**config.mk**
```make
export PLATFORM = asap7
export DESIGN_NAME = vector_op_sequencer
export DESIGN_NICKNAME = d
export VERILOG_FILES = /design/src/rtl/vector_op_sequencer.sv
export SDC_FILE = /design/constraint.sdc
export NUM_CORES = 1
export LEC_CHECK = 0
export BUFFER_PORTS_ARGS = -buffer_cell BUFx4_ASAP7_75t_R
export CORE_MARGIN = 1
export CORE_UTILIZATION = 45
export CORNER = WC
export DETAILED_ROUTE_END_ITERATION = 8
export HOLD_SLACK_MARGIN = 6.0
export MAX_ROUTING_LAYER = M5
export PLACE_DENSITY = 0.8
export SLEW_MARGIN = 20
export SYNTH_ARGS = -nofsm -noshare
export SYNTH_HDL_FRONTEND = slang
export SYNTH_SLANG_ARGS = --single-unit
```
**constraint.sdc**
```tcl
# times in ps, capacitances in fF
create_clock -name clk -period 695 [get_ports clk]
set_input_delay 0 -clock clk [delete_from_list [all_inputs] [get_ports clk]]
set_output_delay 0 -clock clk [all_outputs]
set_load 10 [all_outputs]
```
**src/rtl/vector_op_sequencer.sv**
```systemverilog
// Sequences a VLEN-element vector operation through a LANES-wide combinational ALU,
// one chunk per cycle, and holds the assembled result until the consumer accepts it.
module vector_op_sequencer #(
  parameter int unsigned DATA_WIDTH    = 8,
  parameter int unsigned LANES         = 6,
  parameter int unsigned SELECTOR_SIZE = 3,
  parameter int unsigned CHUNKS        = 4
) (
  input  logic                                  clk,
  input  logic                                  rst_n,
  input  logic                                  req_valid,
  output logic                                  req_ready,
  input  logic [SELECTOR_SIZE-1:0]              req_op,
  input  logic [CHUNKS*LANES*DATA_WIDTH-1:0]    req_src1,
  input  logic [CHUNKS*LANES*DATA_WIDTH-1:0]    req_src2,
  output logic [SELECTOR_SIZE-1:0]              alu_selector,
  output logic [LANES*DATA_WIDTH-1:0]           alu_operand1,
  output logic [LANES*DATA_WIDTH-1:0]           alu_operand2,
  input  logic [LANES*DATA_WIDTH-1:0]           alu_result,
  output logic                                  rsp_valid,
  input  logic                                  rsp_ready,
  output logic [CHUNKS*LANES*DATA_WIDTH-1:0]    rsp_data,
  output logic                                  busy
);

  localparam int unsigned VLEN   = CHUNKS * LANES;
  localparam int unsigned VecW   = VLEN * DATA_WIDTH;
  localparam int unsigned ChunkW = LANES * DATA_WIDTH;
  localparam int unsigned CntW   = (CHUNKS > 1) ? $clog2(CHUNKS) : 1;

  localparam logic [CntW-1:0]          LastCnt = CntW'(CHUNKS - 1);
  localparam logic [SELECTOR_SIZE-1:0] SelPass = SELECTOR_SIZE'(5);

  typedef enum logic [1:0] {StIdle, StRun, StDone} state_e;

  state_e                   state_q, state_d;
  logic [CntW-1:0]          cnt_q, cnt_d;
  logic [SELECTOR_SIZE-1:0] op_q, op_d;
  logic [VecW-1:0]          src1_q, src1_d;
  logic [VecW-1:0]          src2_q, src2_d;
  logic [VecW-1:0]          rsp_data_q, rsp_data_d;
  logic                     ready_en_q;
  logic [31:0]              chunk_off;

  assign chunk_off = 32'(cnt_q) * 32'(ChunkW);

  // Holds req_ready low until the first clock edge after reset release.
  always_ff @(posedge clk or negedge rst_n) begin
    if (!rst_n) begin
      ready_en_q <= 1'b0;
    end else begin
      ready_en_q <= 1'b1;
    end
  end

  always_ff @(posedge clk or negedge rst_n) begin
    if (!rst_n) begin
      state_q    <= StIdle;
      cnt_q      <= '0;
      op_q       <= '0;
      src1_q     <= '0;
      src2_q     <= '0;
      rsp_data_q <= '0;
    end else begin
      state_q    <= state_d;
      cnt_q      <= cnt_d;
      op_q       <= op_d;
      src1_q     <= src1_d;
      src2_q     <= src2_d;
      rsp_data_q <= rsp_data_d;
    end
  end

  always_comb begin
    state_d    = state_q;
    cnt_d      = cnt_q;
    op_d       = op_q;
    src1_d     = src1_q;
    src2_d     = src2_q;
    rsp_data_d = rsp_data_q;
    unique case (state_q)
      StIdle: begin
        if (req_valid && req_ready) begin
          op_d    = req_op;
          src1_d  = req_src1;
          src2_d  = req_src2;
          cnt_d   = '0;
          state_d = StRun;
        end
      end
      StRun: begin
        rsp_data_d[chunk_off +: ChunkW] = alu_result;
        if (cnt_q == LastCnt) begin
          state_d = StDone;
        end else begin
          cnt_d = cnt_q + 1'b1;
        end
      end
      StDone: begin
        if (rsp_ready) begin
          state_d = StIdle;
        end
      end
      default: state_d = StIdle;
    endcase
  end

  // Outside RUN the ALU is parked on pass-operand1 with zero operands.
  always_comb begin
    alu_selector = SelPass;
    alu_operand1 = '0;
    alu_operand2 = '0;
    if (state_q == StRun) begin
      alu_selector = op_q;
      alu_operand1 = src1_q[chunk_off +: ChunkW];
      alu_operand2 = src2_q[chunk_off +: ChunkW];
    end
  end

  assign req_ready = ready_en_q && (state_q == StIdle);
  assign rsp_valid = (state_q == StDone);
  assign busy      = (state_q == StRun) || (state_q == StDone);
  assign rsp_data  = rsp_data_q;

endmodule

```
==> After elaboration in Yosys (flattened, before gate mapping) <==
Cells that the tools add are included.
{ "classes": {"n_eq_ne": 7, "n_mul": 1, "n_mux": 11, "n_reduce_logical": 8, "addsub": 2, "shift": 4} }
{ "ops": {"columns": ["op", "n"], "rows": [
  ["192-bit by 9-bit indexed part select with 48-bit output", 2],
  ["192-bit bitwise mux", 1],
  ["48-bit by 34-bit variable shift with 192-bit output (first input constant)", 1],
  ["48-bit by 34-bit indexed part select with 192-bit output", 1],
  ["48-bit 2-to-1 mux", 2],
  ["8-bit negation with 34-bit output", 1],
  ["2-bit 2-to-1 mux", 5],
  ["2-bit != test (second input constant)", 3],
  ["2-bit one-hot mux with 3 select lines", 1],
  ["3-bit AND reduction", 2],
  ["2-bit equality test (second input constant)", 2],
  ["2-bit by 2-bit multiplier with 4-bit output (second input constant)", 1],
  ["2-bit one-hot mux with 2 select lines", 1],
  ["3-bit 2-to-1 mux", 1],
  ["2-bit by 1-bit adder with 2-bit output (second input constant)", 1],
  ["2-bit by 1-bit equality test with 1-bit output (second input constant)", 1],
  ["1-bit logical AND", 2],
  ["2-bit zero test", 1],
  ["2-bit by 1-bit != test with 1-bit output (second input constant)", 1],
  ["2-bit AND reduction", 1],
  ["2-bit nonzero test", 1],
  ["1-bit logical OR", 1]
]} }
{ "word_totals": {"elab_cells": 40, "reg_bits": 584} }

==> Logic depth before layout (Yosys ltp) <==
Gate-level depths: netlist of run 1.
{ "logic_depth": {"ltp_word": 5, "depth_mapped": 7, "mapped_depth_nobuf": 3} }

==> Least setup slack after synthesis of run 1 <==
Ideal clock, no wire load.
{ "synth_timing": {"path_type": "flip-flop to output port", "start": "register cnt_q[1]", "end": "output port alu_operand1[17]", "path_buffers": 3, "path_stages_with_launch": 7, "arrival_time_ps": 402.9, "path_slack_ps": 292.1, "path_cell_list": "DFFASRHQNx1 INVx1 AND3x4 BUFx2 BUFx2 AO32x1 BUFx2"} }
{ "synth_between": {"elab_chain_len": 3} }
{ "synth_lines": {"columns": ["element", "line", "text"], "rows": [
  ["start, declared", "37", "logic [CntW-1:0] cnt_q, cnt_d;"],
  ["start signal, assigned", "66", "cnt_q <= cnt_d;"],
  ["2-bit by 2-bit multiplier with 4-bit output", "45", "assign chunk_off = 32'(cnt_q) * 32'(ChunkW);"],
  ["192-bit by 9-bit indexed part select with 48-bit output", "115", "alu_operand1 = src1_q[chunk_off +: ChunkW];"],
  ["48-bit 2-to-1 mux", "113", "if (state_q == StRun) begin"],
  ["end, declared", "17", "output logic [LANES*DATA_WIDTH-1:0] alu_operand1,"]
]} }
Every way passes these cells.

==> Worst setup path after layout of run 1 <==
{ "layout_timing": {"start": "register state_q[0]", "end": "output port alu_operand1[47]"} }
{ "layout_between": {"elab_chain_len": 2} }
{ "layout_lines": {"columns": ["element", "line", "text"], "rows": [
  ["start, declared", "36", "state_e state_q, state_d;"],
  ["start signal, assigned", "58", "state_q <= StIdle;"],
  ["start signal, assigned", "65", "state_q <= state_d;"],
  ["2-bit by 1-bit equality test with 1-bit output", "113", null],
  ["48-bit 2-to-1 mux", "113", null]
]} }
Every way passes these cells.

==> results by group, run 1 <==
Placed design
  – Gp weighted congestion: 0.646
  – Detailed placer's ending HPWL: 8960 µm
  – Number of buffers inserted by port buffering: 732
  – Pre-CTS setup slack: 116 ps

STA
  – Period utilisation layout: 97.2%
  – Max transition margin: 7.34%
  – Clock period minus worst slack: 676 ps
  – Peak clock frequency supported by timing: 1480 MHz
  – Post-route worst setup slack: 19.3 ps
  – Total negative slack: 0 ps
  – Final worst clock skew: 12.1 ps
  – Actual slew at the worst max-slew pin: 297 ps
  – Unrepaired setup endpoints after global routing: no
  – Finish-stage setup viols: 0
  – Max-slew violation count: 0
  – Final hold violation count: 0

Critical path
  – Ordered cell list for the critical path: INVx4 -> AND3x4 -> BUFx6f -> AO32x1 -> BUFx4
  – Critical path startpoint category: flop
  – R2R Setup Slk: 54 ps
  – Start of the worst register-to-register path: state_q[1]
  – Crit Reg-Reg Endpoint: src2_q[40]
  – Crit path capture type: output port
  – Type of the worst setup path: flop to output port
  – Worst-path maximum fanout: 60
  – Delay contributed by the slowest stage of the critical path: 128 ps
  – Worst reg2reg path depth: 7
  – Arrival time at the worst endpoint: 676 ps
  – Critical Path Slowest Stage Cell: AND3x4_ASAP7_75t_R
  – Data required time at the worst endpoint: 695 ps

Hold path
  – Beginning of the worst hold path: req_src1[85]
  – Worst min-delay path endpoint: src1_q[85]
  – Path class of the lowest-slack min-delay path: input pin to flop
  – Number of cells on the worst hold path: 6

Power
  – Cell Pwr Density: 8030 nW/µm²
  – Final total power: 5210 µW
  – Maximum resistive drop on vdd: 0.00508 V
  – Static leakage: 7.02 µW

Yosys
  – Post-synthesis average cell area: 0.135 µm²
  – Cell count after synthesis: 3,291
  – Top cells by instance count after synthesis: AO21x1_ASAP7_75t_R, DFFASRHQNx1_ASAP7_75t_R, INVx1_ASAP7_75t_R
  – Register bit total from synthesis: 584
  – Main area contributors after synthesis: DFFASRHQNx1_ASAP7_75t_R, AO21x1_ASAP7_75t_R, AND5x1_ASAP7_75t_R
  – Distinct cells, synth: 27
  – Area of the mapped netlist: 445 µm²
  – Most frequently used cell type in the post-synthesis netlist: AO21x1_ASAP7_75t_R
  – Ys flop type: DFFASRHQNx1_ASAP7_75t_R
  – Fraction of registers with async set or reset after synthesis: 100%
  – Cell taking the most area after synthesis: DFFASRHQNx1_ASAP7_75t_R
  – Share of synthesized area occupied by flip-flops and latches: 49.8%
  – Area fraction of the dominant cell type after synthesis: 49.8%
  – Yosys warns: 1

Drt
  – DRT Pass-1 Iters: 5
  – Per-cell routed wire length: 2.75 µm
  – Total number of vias: 46,900
  – Vias per Instance: 7.77
  – Total routed wirelength: 16,600 µm
  – Post-DRT Antenna Nets: 0
  – First DRT Iteration DRCs: 1,801
  – Number of remaining DRC errors: 0

GRT
  – Vias in the first global route: 38,200
  – Largest net degree at the start of global routing: 114
  – Global-route usage over all layers: 20.0%
  – Final global-route overflow total: 0
  – Global-route wire length before repair: 21,900 µm

Cells and area
  – Signed area change from the synthesized netlist to the final layout: 46.0%
  – Proportion of layout cells with a drive suffix above 1: 40.9%
  – Antenna cell count: 0
  – NumNets Final: 6,168

Floorplan
  – Die width: 33.4 µm
  – Core Region: 983 µm²
  – Height of the die: 33.4 µm
  – Top-Level Pins: 733
  – Starting density of the core: 45.2%
  – FP Rows: 116
  – Die Area: 1120 µm²

CTS
  – Clock tree buffer depth: 3
  – Clock Sinks: 584
  – H-tree levels: 2
  – Clock Pin Slew Worst Setup and Hold Paths: 30 ps
  – Clock root buffer: BUFx8_ASAP7_75t_R
  – Clock network latency to the later pin of the worst-skew pair: 134 ps
  – Clock tree from TritonCTS: built
  – Number of clock buffers inserted by TritonCTS: 35

Run
  – MaxCap Viol Count: 0

Outcome
  – Result of the run: finished, final reports clean
## metal layers
metal  wire length (µm)  GRT usage, %  share of wire [%]
M2                 4220          33.2                 25
M3                 8300          31.1                 50
M4                 3150          6.02                 19
M5                  968          5.40                5.8
M6                    0             -                  0
M7                    0             -                  0
## what timing repair did
| action | CTS | global route |
|---|---|---|
| hold endpoints to repair | 1134 | 173 |
| setup buffers | 3 | 3 |
| endpoints found under the setup margin | 69 | 4 |
| hold buffers | 921 | 523 |
| cloned | 0 | 0 |
## final cells by class
class / instances / area (µm²)
clock inverter: 10 / 0.773
timing repair buffer: 2276 / 191
fill: 3646 / 333
clock buffer: 51 / 13.0
tap: 291 / 8.49
inverter: 586 / 25.9
sequential: 584 / 221
tie: 585 / 25.6
multi-input combinational: 1661 / 163
## power by group
part / internal, µW / total (µW) / switching [µW]
combinational: 1150 / 3080 / 1920
sequential: 1330 / 1550 / 218
clock: 307 / 591 / 283
total: 2780 / 5210 / 2420
## flip-flops by register name, indices dropped and copies added, names as in the netlist
signal      count
src1_q        192
ready_en_q      1
src2_q        192
cnt_q           2
op_q            3
rsp_data      192
state_q         2
## stage by stage
stage | area, µm² | utilization [%] | hold WS [ps] | instances
floorplan | 470 | - | -28.2 | 3875
detailed placement | 528 | 53.7 | 15.3 | 4526
global route | 649 | 66.1 | 8.45 | 6044
global placement | 527 | 53.7 | 18.7 | 4524
finish | 649 | 66.1 | 12.5 | 6044
CTS | 609 | 62.0 | -67.4 | 5511
## worst max-delay path by stage
stage | start | endpoint | cells past startpoint
finish | state_q[0] | alu_operand1[47] | 5
global route | state_q[0] | alu_operand2[35] | 5
CTS | state_q[1] | alu_operand2[4] | 5
detailed placement | state_q[1] | alu_operand2[4] | 5
global placement | state_q[1] | alu_operand2[4] | 5
floorplan | cnt_q[1] | alu_operand1[17] | 6
## layout by cell type, fill, tap and decap left out, types with 2 or more instances in the layout
master	n
BUFx2_ASAP7_75t_R	1486
BUFx4_ASAP7_75t_R	730
AO21x1_ASAP7_75t_R	675
TIEHIx1_ASAP7_75t_R	585
DFFASRHQNx1_ASAP7_75t_R	584
INVx1_ASAP7_75t_R	581
AND5x1_ASAP7_75t_R	435
NAND2x1_ASAP7_75t_R	194
AO32x1_ASAP7_75t_R	97
NOR2x1_ASAP7_75t_R	96
AND4x1_ASAP7_75t_R	96
AND3x1_ASAP7_75t_R	50
BUFx16f_ASAP7_75t_R	35
BUFx3_ASAP7_75t_R	26
BUFx6f_ASAP7_75t_R	15
BUFx5_ASAP7_75t_R	14
BUFx8_ASAP7_75t_R	10
BUFx10_ASAP7_75t_R	8
INVx3_ASAP7_75t_R	7
INVx4_ASAP7_75t_R	4
OR4x1_ASAP7_75t_R	4
OR3x1_ASAP7_75t_R	3
INVx2_ASAP7_75t_R	2
AND2x4_ASAP7_75t_R	2
AND2x2_ASAP7_75t_R	2
NOR2x2_ASAP7_75t_R	2
BUFx12f_ASAP7_75t_R	2
## critical path, delay by kind of cell, from the launching register on
kind	cells	cell delay, ps
AOI/OAI and AO/OA	1	68
buffers and inverters	3	193
DFF	1	109
and+or+nand+nor	1	128
## cell families after synthesis
| logic type | synth area share (%) |
|---|---|
| buffers and inverters | 13.6 |
| XOR/XNOR | 0.0361 |
| AO/OA/AOI/OAI | 15.9 |
| other | 0.00984 |
| flip-flops | 49.8 |
| AND/OR/NAND/NOR | 20.7 |
(Power assumes the default switching activity.)
==> run 2: changes to the inputs <==
- MAX_ROUTING_LAYER: M5 -> unset
- RECOVER_POWER: unset -> 100
==> run 2 against run 1 <==
Net effect:
- the run now ends with max-slew violations unresolved
- sequential power hardly changed
- first-iteration DRC count is 5.2% higher
- die area stayed put
- clock skew is 0.42 ps higher
- maximum frequency is 1.1% lower
- final cell count is 1.3% higher
- via count is 2.0% higher
- routed wire length is 3.7% higher
==> results by group, run 2 (same netlist as run 1, synthesis figures left out) <==
Outcome
  – Result of the run: finished with violations (was finished, final reports clean)
  – Violations in the final reports: max-slew violations

CTS
  – Clock tree buffer depth: 3 (unchanged)
  – Clock tree from TritonCTS: built (unchanged)
  – Number of clock buffers inserted by TritonCTS: 36 (was 35)
  – H-tree levels: 2 (unchanged)
  – Clock Sinks: 584 (unchanged)
  – Clock network latency to the later pin of the worst-skew pair: 137 ps (was 134 ps)
  – Clock root buffer: BUFx8_ASAP7_75t_R (unchanged)
  – Clock Pin Slew Worst Setup and Hold Paths: 30 ps (about the same)

Cells and area
  – Most frequent standard cell in the layout excluding fill and tap cells: BUFx2_ASAP7_75t_R (unchanged)
  – Filler Cells Inserted: 3,666 (was 3,646)
  – Final std cells w/o fill: 6,122 (was 6,044)
  – Signed area change from the synthesized netlist to the final layout: 46.0% (about the same)
  – Antenna cell count: 0 (unchanged)
  – Non-Filler Cell Area, Final: 649 µm² (about the same)
  – NumNets Final: 6,243 (was 6,168)
  – Commonest cells after routing, fill and taps aside: BUFx2_ASAP7_75t_R, AO21x1_ASAP7_75t_R, TIEHIx1_ASAP7_75t_R (was BUFx2_ASAP7_75t_R, BUFx4_ASAP7_75t_R, AO21x1_ASAP7_75t_R)
  – Proportion of layout cells with a drive suffix above 1: 41.6% (was 40.9%)
  – Final core utilization: 66.1% (about the same)
  – Multi-input combinational cell area: 163 µm² (about the same)
  – Area taken by flip-flops and latches: 221 µm² (unchanged)

Floorplan
  – Core Region: 983 µm² (unchanged)
  – Top-Level Pins: 733 (unchanged)
  – FP Rows: 116 (unchanged)
  – Die Area: 1120 µm² (unchanged)
  – Starting density of the core: 45.2% (unchanged)
  – Height of the die: 33.4 µm (unchanged)
  – Die width: 33.4 µm (unchanged)

STA
  – Actual slew at the worst max-slew pin: 586 ps (was 297 ps)
  – Final hold violation count: 0 (unchanged)
  – Finish-stage setup viols: 0 (unchanged)
  – Max transition margin: -83.3% (was 7.34%)
  – Clock period minus worst slack: 683 ps (was 676 ps)
  – Final worst clock skew: 12.5 ps (was 12.1 ps)
  – Unrepaired setup endpoints after global routing: no (unchanged)
  – Period utilisation layout: 98.3% (was 97.2%)
  – Max-slew violation count: 840 (was 0)
  – Peak clock frequency supported by timing: 1460 MHz (was 1480 MHz)
  – Total negative slack: 0 ps (unchanged)

Critical path
  – Arrival time at the worst endpoint: 784 ps (was 676 ps)
  – Critical Path Slowest Stage Cell: BUFx3_ASAP7_75t_R (was AND3x4_ASAP7_75t_R)
  – Data required time at the worst endpoint: 796 ps (was 695 ps)
  – R2R Setup Slk: 12 ps (was 54 ps)
  – Critical path startpoint category: flop (unchanged)
  – Crit path capture type: flop (was output port)
  – Ordered cell list for the critical path: BUFx5 -> BUFx3 -> AND5x1 -> BUFx2 -> AO21x1 -> BUFx2 (was INVx4 -> AND3x4 -> BUFx6f -> AO32x1 -> BUFx4)
  – Most frequent cell on the critical path: BUFx2_ASAP7_75t_R
  – Worst-path maximum fanout: 99 (was 60)
  – Type of the worst setup path: flop to flop (was flop to output port)
  – Delay contributed by the slowest stage of the critical path: 181 ps (was 128 ps)

Placed design
  – Number of buffers inserted by port buffering: 732 (unchanged)
  – Detailed placer's ending HPWL: 8900 µm (was 8960 µm)
  – Gp weighted congestion: 0.585 (was 0.646)
  – Inst Count DP: 4,513 (was 4,526)
  – Post-placement cell area: 526 µm² (was 528 µm²)

Drt
  – Total routed wirelength: 17,300 µm (was 16,600 µm)
  – Per-cell routed wire length: 2.82 µm (was 2.75 µm)
  – Post-DRT Antenna Nets: 0 (unchanged)
  – Number of remaining DRC errors: 0 (unchanged)
  – First DRT Iteration DRCs: 1,894 (was 1,801)
  – Vias per Instance: 7.82 (was 7.77)
  – DRT Pass-1 Iters: 7 (was 5)
  – Total number of vias: 47,900 (was 46,900)

Power
  – Cell Pwr Density: 8050 nW/µm² (was 8030 nW/µm²)
  – Maximum resistive drop on vdd: 0.00430 V (was 0.00508 V)
  – Static leakage: 6.86 µW (was 7.02 µW)
  – Final total power: 5230 µW (was 5210 µW)

GRT
  – Global-route usage over all layers: 15.5% (was 20.0%)
  – Vias in the first global route: 38,200 (about the same)
  – Largest net degree at the start of global routing: 116 (was 114)
  – Final global-route overflow total: 0 (unchanged)
  – Global-route wire length before repair: 22,100 µm (was 21,900 µm)

Hold path
  – Path class of the lowest-slack min-delay path: input pin to flop (unchanged)

Run
  – MaxCap Viol Count: 0 (unchanged)
==> run 2: layer usage <==
metal | up-vias | wire length, µm | GRT usage, %
M7 | - | 17 | 0.0449
M6 | 6 | 10 | 0.0387
M5 | 30 | 1170 | 5.08
M4 | 1224 | 3380 | 6.72
M3 | 6965 | 8500 | 31.4
M2 | 23800 | 4170 | 33.2
M1 | 15800 | - | -
==> run 2: metrics by stage <==
| stage | hold WS (ps) | worst slack [ps] |
|---|---|---|
| finish | 11.2 | 11.7 |
| detailed placement | 21.5 | 152 |
| CTS | -70.1 | 0.719 |
| floorplan | -28.2 | 292 |
| global route | 4.93 | 4.84 |
| global placement | 20.0 | 159 |
==> run 2: area by class of cell <==
cell class,count,share of cell area (%)
inverters,586,3.98
clock buffers,55,2.17
tie cells,585,3.94
well taps,291,1.31
repair buffers,2350,29.2
clock inverters,10,0.198
flip-flops and latches,584,34.1
multi-input cells,1661,25.1
==> run 2: where the power goes <==
part,switching [µW],internal [µW]
clock network,292,337
logic,1950,1090
registers,224,1330
==> run 2: timing repair <==
| item | in CTS | in global routing |
|---|---|---|
| setup endpoints to repair | 0 | 33 |
| hold endpoints to repair | 1120 | 207 |
| setup buffers | 0 | 1 |
| hold buffers | 918 | 603 |
==> run 2: worst max-delay path: cells and delay by family, from the launching register on <==
kind | cells | cell delay, ps
buffers and inverters | 4 | 355
AND/OR/NAND/NOR | 1 | 107
flip-flops | 1 | 103
AO/OA/AOI/OAI | 1 | 27
==> run 2: final timing paths <==
check	cells after the start	startpoint	to
min	6	req_src1[57]	src1_q[57]
max in group asynchronous	9	rst_n	rsp_data[24]
max	6	state_q[0]	src1_q[19]
max reg2reg	6	state_q[0]	src1_q[19]
min reg2reg	1	src2_q[57]	src2_q[57]
min in group asynchronous	7	rst_n	src2_q[57]
==> run 3: changes to the inputs <==
- CORE_UTILIZATION: 45 -> 50
- PLACE_DENSITY: 0.8 -> 0.86
==> run 3 against run 2 <==
Net effect:
- the flow finishes with violations (max-slew violations, negative setup slack)
- flip-flop and latch count stayed put
- routed wire length increased by 4.1%
- largest power group unchanged
- first-iteration DRC count grew 3.7%
- critical endpoint is now src1_q[116]
- combinational power about the same
- die area decreased by 9.4%
==> results by group, run 3 (same netlist as run 1, synthesis figures left out) <==
STA
  – Max transition margin: -57.9% (was -83.3%)
  – Period utilisation layout: 102% (was 98.3%)
  – Clock period minus worst slack: 706 ps (was 683 ps)
  – Max-slew violation count: 861 (was 840)
  – Final hold violation count: 0 (unchanged)
  – Peak clock frequency supported by timing: 1420 MHz (was 1460 MHz)
  – Actual slew at the worst max-slew pin: 505 ps (was 586 ps)
  – Post-route worst setup slack: -10.7 ps (was 11.7 ps)
  – Final worst clock skew: 14.1 ps (was 12.5 ps)
  – Finish-stage setup viols: 2 (was 0)

Floorplan
  – Die width: 31.8 µm (was 33.4 µm)
  – Die Area: 1010 µm² (was 1120 µm²)
  – Top-Level Pins: 733 (unchanged)
  – FP Rows: 110 (was 116)
  – Height of the die: 31.8 µm (was 33.4 µm)
  – Starting density of the core: 50.3% (was 45.2%)
  – Core Region: 884 µm² (was 983 µm²)

Placed design
  – Gp weighted congestion: 0.589 (was 0.585)
  – Detailed placer's ending HPWL: 8550 µm (was 8900 µm)
  – Number of buffers inserted by port buffering: 732 (unchanged)

Cells and area
  – Final core utilization: 72.4% (was 66.1%)
  – Antenna cell count: 0 (unchanged)
  – Most frequent standard cell in the layout excluding fill and tap cells: BUFx2_ASAP7_75t_R (unchanged)
  – NumNets Final: 6,137 (was 6,243)
  – Proportion of layout cells with a drive suffix above 1: 40.5% (was 41.6%)
  – Commonest cells after routing, fill and taps aside: BUFx2_ASAP7_75t_R, AO21x1_ASAP7_75t_R, TIEHIx1_ASAP7_75t_R (unchanged)
  – Signed area change from the synthesized netlist to the final layout: 43.9% (was 46.0%)

Drt
  – M3 layer wire length in the routed design: 8810 µm (was 8500 µm)
  – Total number of vias: 49,000 (was 47,900)
  – Per-cell routed wire length: 2.99 µm (was 2.82 µm)
  – DRT Pass-1 Iters: 6 (was 7)
  – First DRT Iteration DRCs: 1,964 (was 1,894)
  – Total routed wirelength: 18,000 µm (was 17,300 µm)
  – Routed M2 length: 4000 µm (was 4170 µm)
  – M4 WL post-DR: 3750 µm (was 3380 µm)
  – Vias per Instance: 8.16 (was 7.82)
  – Number of remaining DRC errors: 0 (unchanged)
  – Post-DRT Antenna Nets: 0 (unchanged)

GRT
  – Largest net degree at the start of global routing: 141 (was 116)
  – Global-route usage over all layers: 17.3% (was 15.5%)
  – Global-route wire length before repair: 22,300 µm (was 22,100 µm)
  – M2 Usage GRT: 36.7% (was 33.2%)
  – Global-route track usage on M4: 7.19% (was 6.72%)
  – Final global-route overflow total: 0 (unchanged)
  – Vias in the first global route: 39,100 (was 38,200)
  – M3 Use GR: 35.9% (was 31.4%)
  – Layer carrying the most global-route usage: M2 (unchanged)

CTS
  – Number of clock buffers inserted by TritonCTS: 34 (was 36)
  – Clock network latency to the later pin of the worst-skew pair: 134 ps (was 137 ps)
  – Clock Sinks: 584 (unchanged)
  – Clock Pin Slew Worst Setup and Hold Paths: 24 ps (was 30 ps)
  – Clock tree buffer depth: 3 (unchanged)
  – Clock root buffer: BUFx8_ASAP7_75t_R (unchanged)
  – H-tree levels: 2 (unchanged)
  – Clock tree from TritonCTS: built (unchanged)

Critical path
  – Crit Reg-Reg Endpoint: src1_q[116] (was src1_q[19])
  – Arrival time at the worst endpoint: 802 ps (was 784 ps)
  – Worst setup startpoint: ready_en_q (was state_q[0])
  – Worst-path maximum fanout: 97 (was 99)
  – Type of the worst setup path: flop to flop (unchanged)
  – Crit path capture type: flop (unchanged)
  – Critical Path Slowest Stage Cell: BUFx2_ASAP7_75t_R (was BUFx3_ASAP7_75t_R)
  – Most frequent cell on the critical path: BUFx2_ASAP7_75t_R (unchanged)
  – Start of the worst register-to-register path: ready_en_q (was state_q[0])
  – Delay contributed by the slowest stage of the critical path: 204 ps (was 181 ps)
  – Worst reg2reg path depth: 6 (unchanged)
  – Data required time at the worst endpoint: 792 ps (was 796 ps)
  – Critical path startpoint category: flop (unchanged)
  – R2R Setup Slk: -11 ps (was 12 ps)
  – Ordered cell list for the critical path: INVx6 -> BUFx2 -> AND5x1 -> BUFx2 -> AO21x1 -> BUFx2 (was BUFx5 -> BUFx3 -> AND5x1 -> BUFx2 -> AO21x1 -> BUFx2)

Hold path
  – Worst min-delay path endpoint: rsp_data[6] (was src1_q[57])
  – Path class of the lowest-slack min-delay path: input pin to flop (unchanged)
  – Number of cells on the worst hold path: 6 (unchanged)
  – Beginning of the worst hold path: alu_result[6] (was req_src1[57])

Run
  – MaxCap Viol Count: 0 (unchanged)

Power
  – Static leakage: 6.72 µW (was 6.86 µW)
  – Maximum resistive drop on vdd: 0.00352 V (was 0.00430 V)
  – Cell Pwr Density: 8110 nW/µm² (was 8050 nW/µm²)
  – Final total power: 5190 µW (was 5230 µW)

Outcome
  – Result of the run: finished with violations (unchanged)
  – Violations in the final reports: max-slew violations, negative setup slack (was max-slew violations)
## run 3: worst max path at each step
stage	end	slack, ps	cells after the start
after floorplan	alu_operand1[17]	292	6
final	src1_q[116]	-11	6
after detailed placement	src2_q[115]	126	4
after global routing	alu_operand1[23]	-0.9	5
after CTS	alu_operand2[43]	0.0007	6
after global placement	alu_operand1[43]	132	6
## run 3: routing by layer
layer	part of all wire [%]	vias up
M1	-	15600
M2	22	23800
M3	49	8046
M4	21	1453
M5	7.5	64
M6	0.14	12
M7	0.19	-
## run 3: stage by stage
stage | setup TNS, ps | cells | worst slack, ps | hold slack, ps | area, µm²
6_report | -18.9 | 5999 | -10.7 | 14.9 | 640
4_1_cts | 0 | 5464 | 0.000666 | -65.6 | 607
3_3_place_gp | 0 | 4488 | 132 | 15.8 | 525
5_1_grt | -1.83 | 5999 | -0.920 | 8.26 | 640
2_1_floorplan | 0 | 3875 | 292 | -28.2 | 470
3_5_place_dp | 0 | 4492 | 126 | 16.5 | 526
## run 3: final cells by class
cell class	count	area [µm²]
fillers	2937	244
flip-flops and latches	584	221
repair buffers	2246	181
multi-input cells	1661	163
inverters	586	25.9
tie cells	585	25.6
clock buffers	49	13.0
well taps	276	8.05
clock inverters	12	1.63
## run 3: critical path: cells and delay by family, from the launching register on
kind,cells,cell delay (ps)
buffers and inverters,4,342
DFF,1,118
and+or+nand+nor,1,110
AOI/OAI and AO/OA,1,23
## run 3: timing repair
action / CTS / global route
hold buffers: 911 / 517
setup endpoints to repair: 13 / 45
setup buffers: 0 / 1
endpoints found under the hold margin: 1146 / 167
## run 3: where the power goes
part	internal [µW]	total, µW	switching (µW)
clock network	314	610	295
registers	1330	1560	230
logic	1040	3020	1970
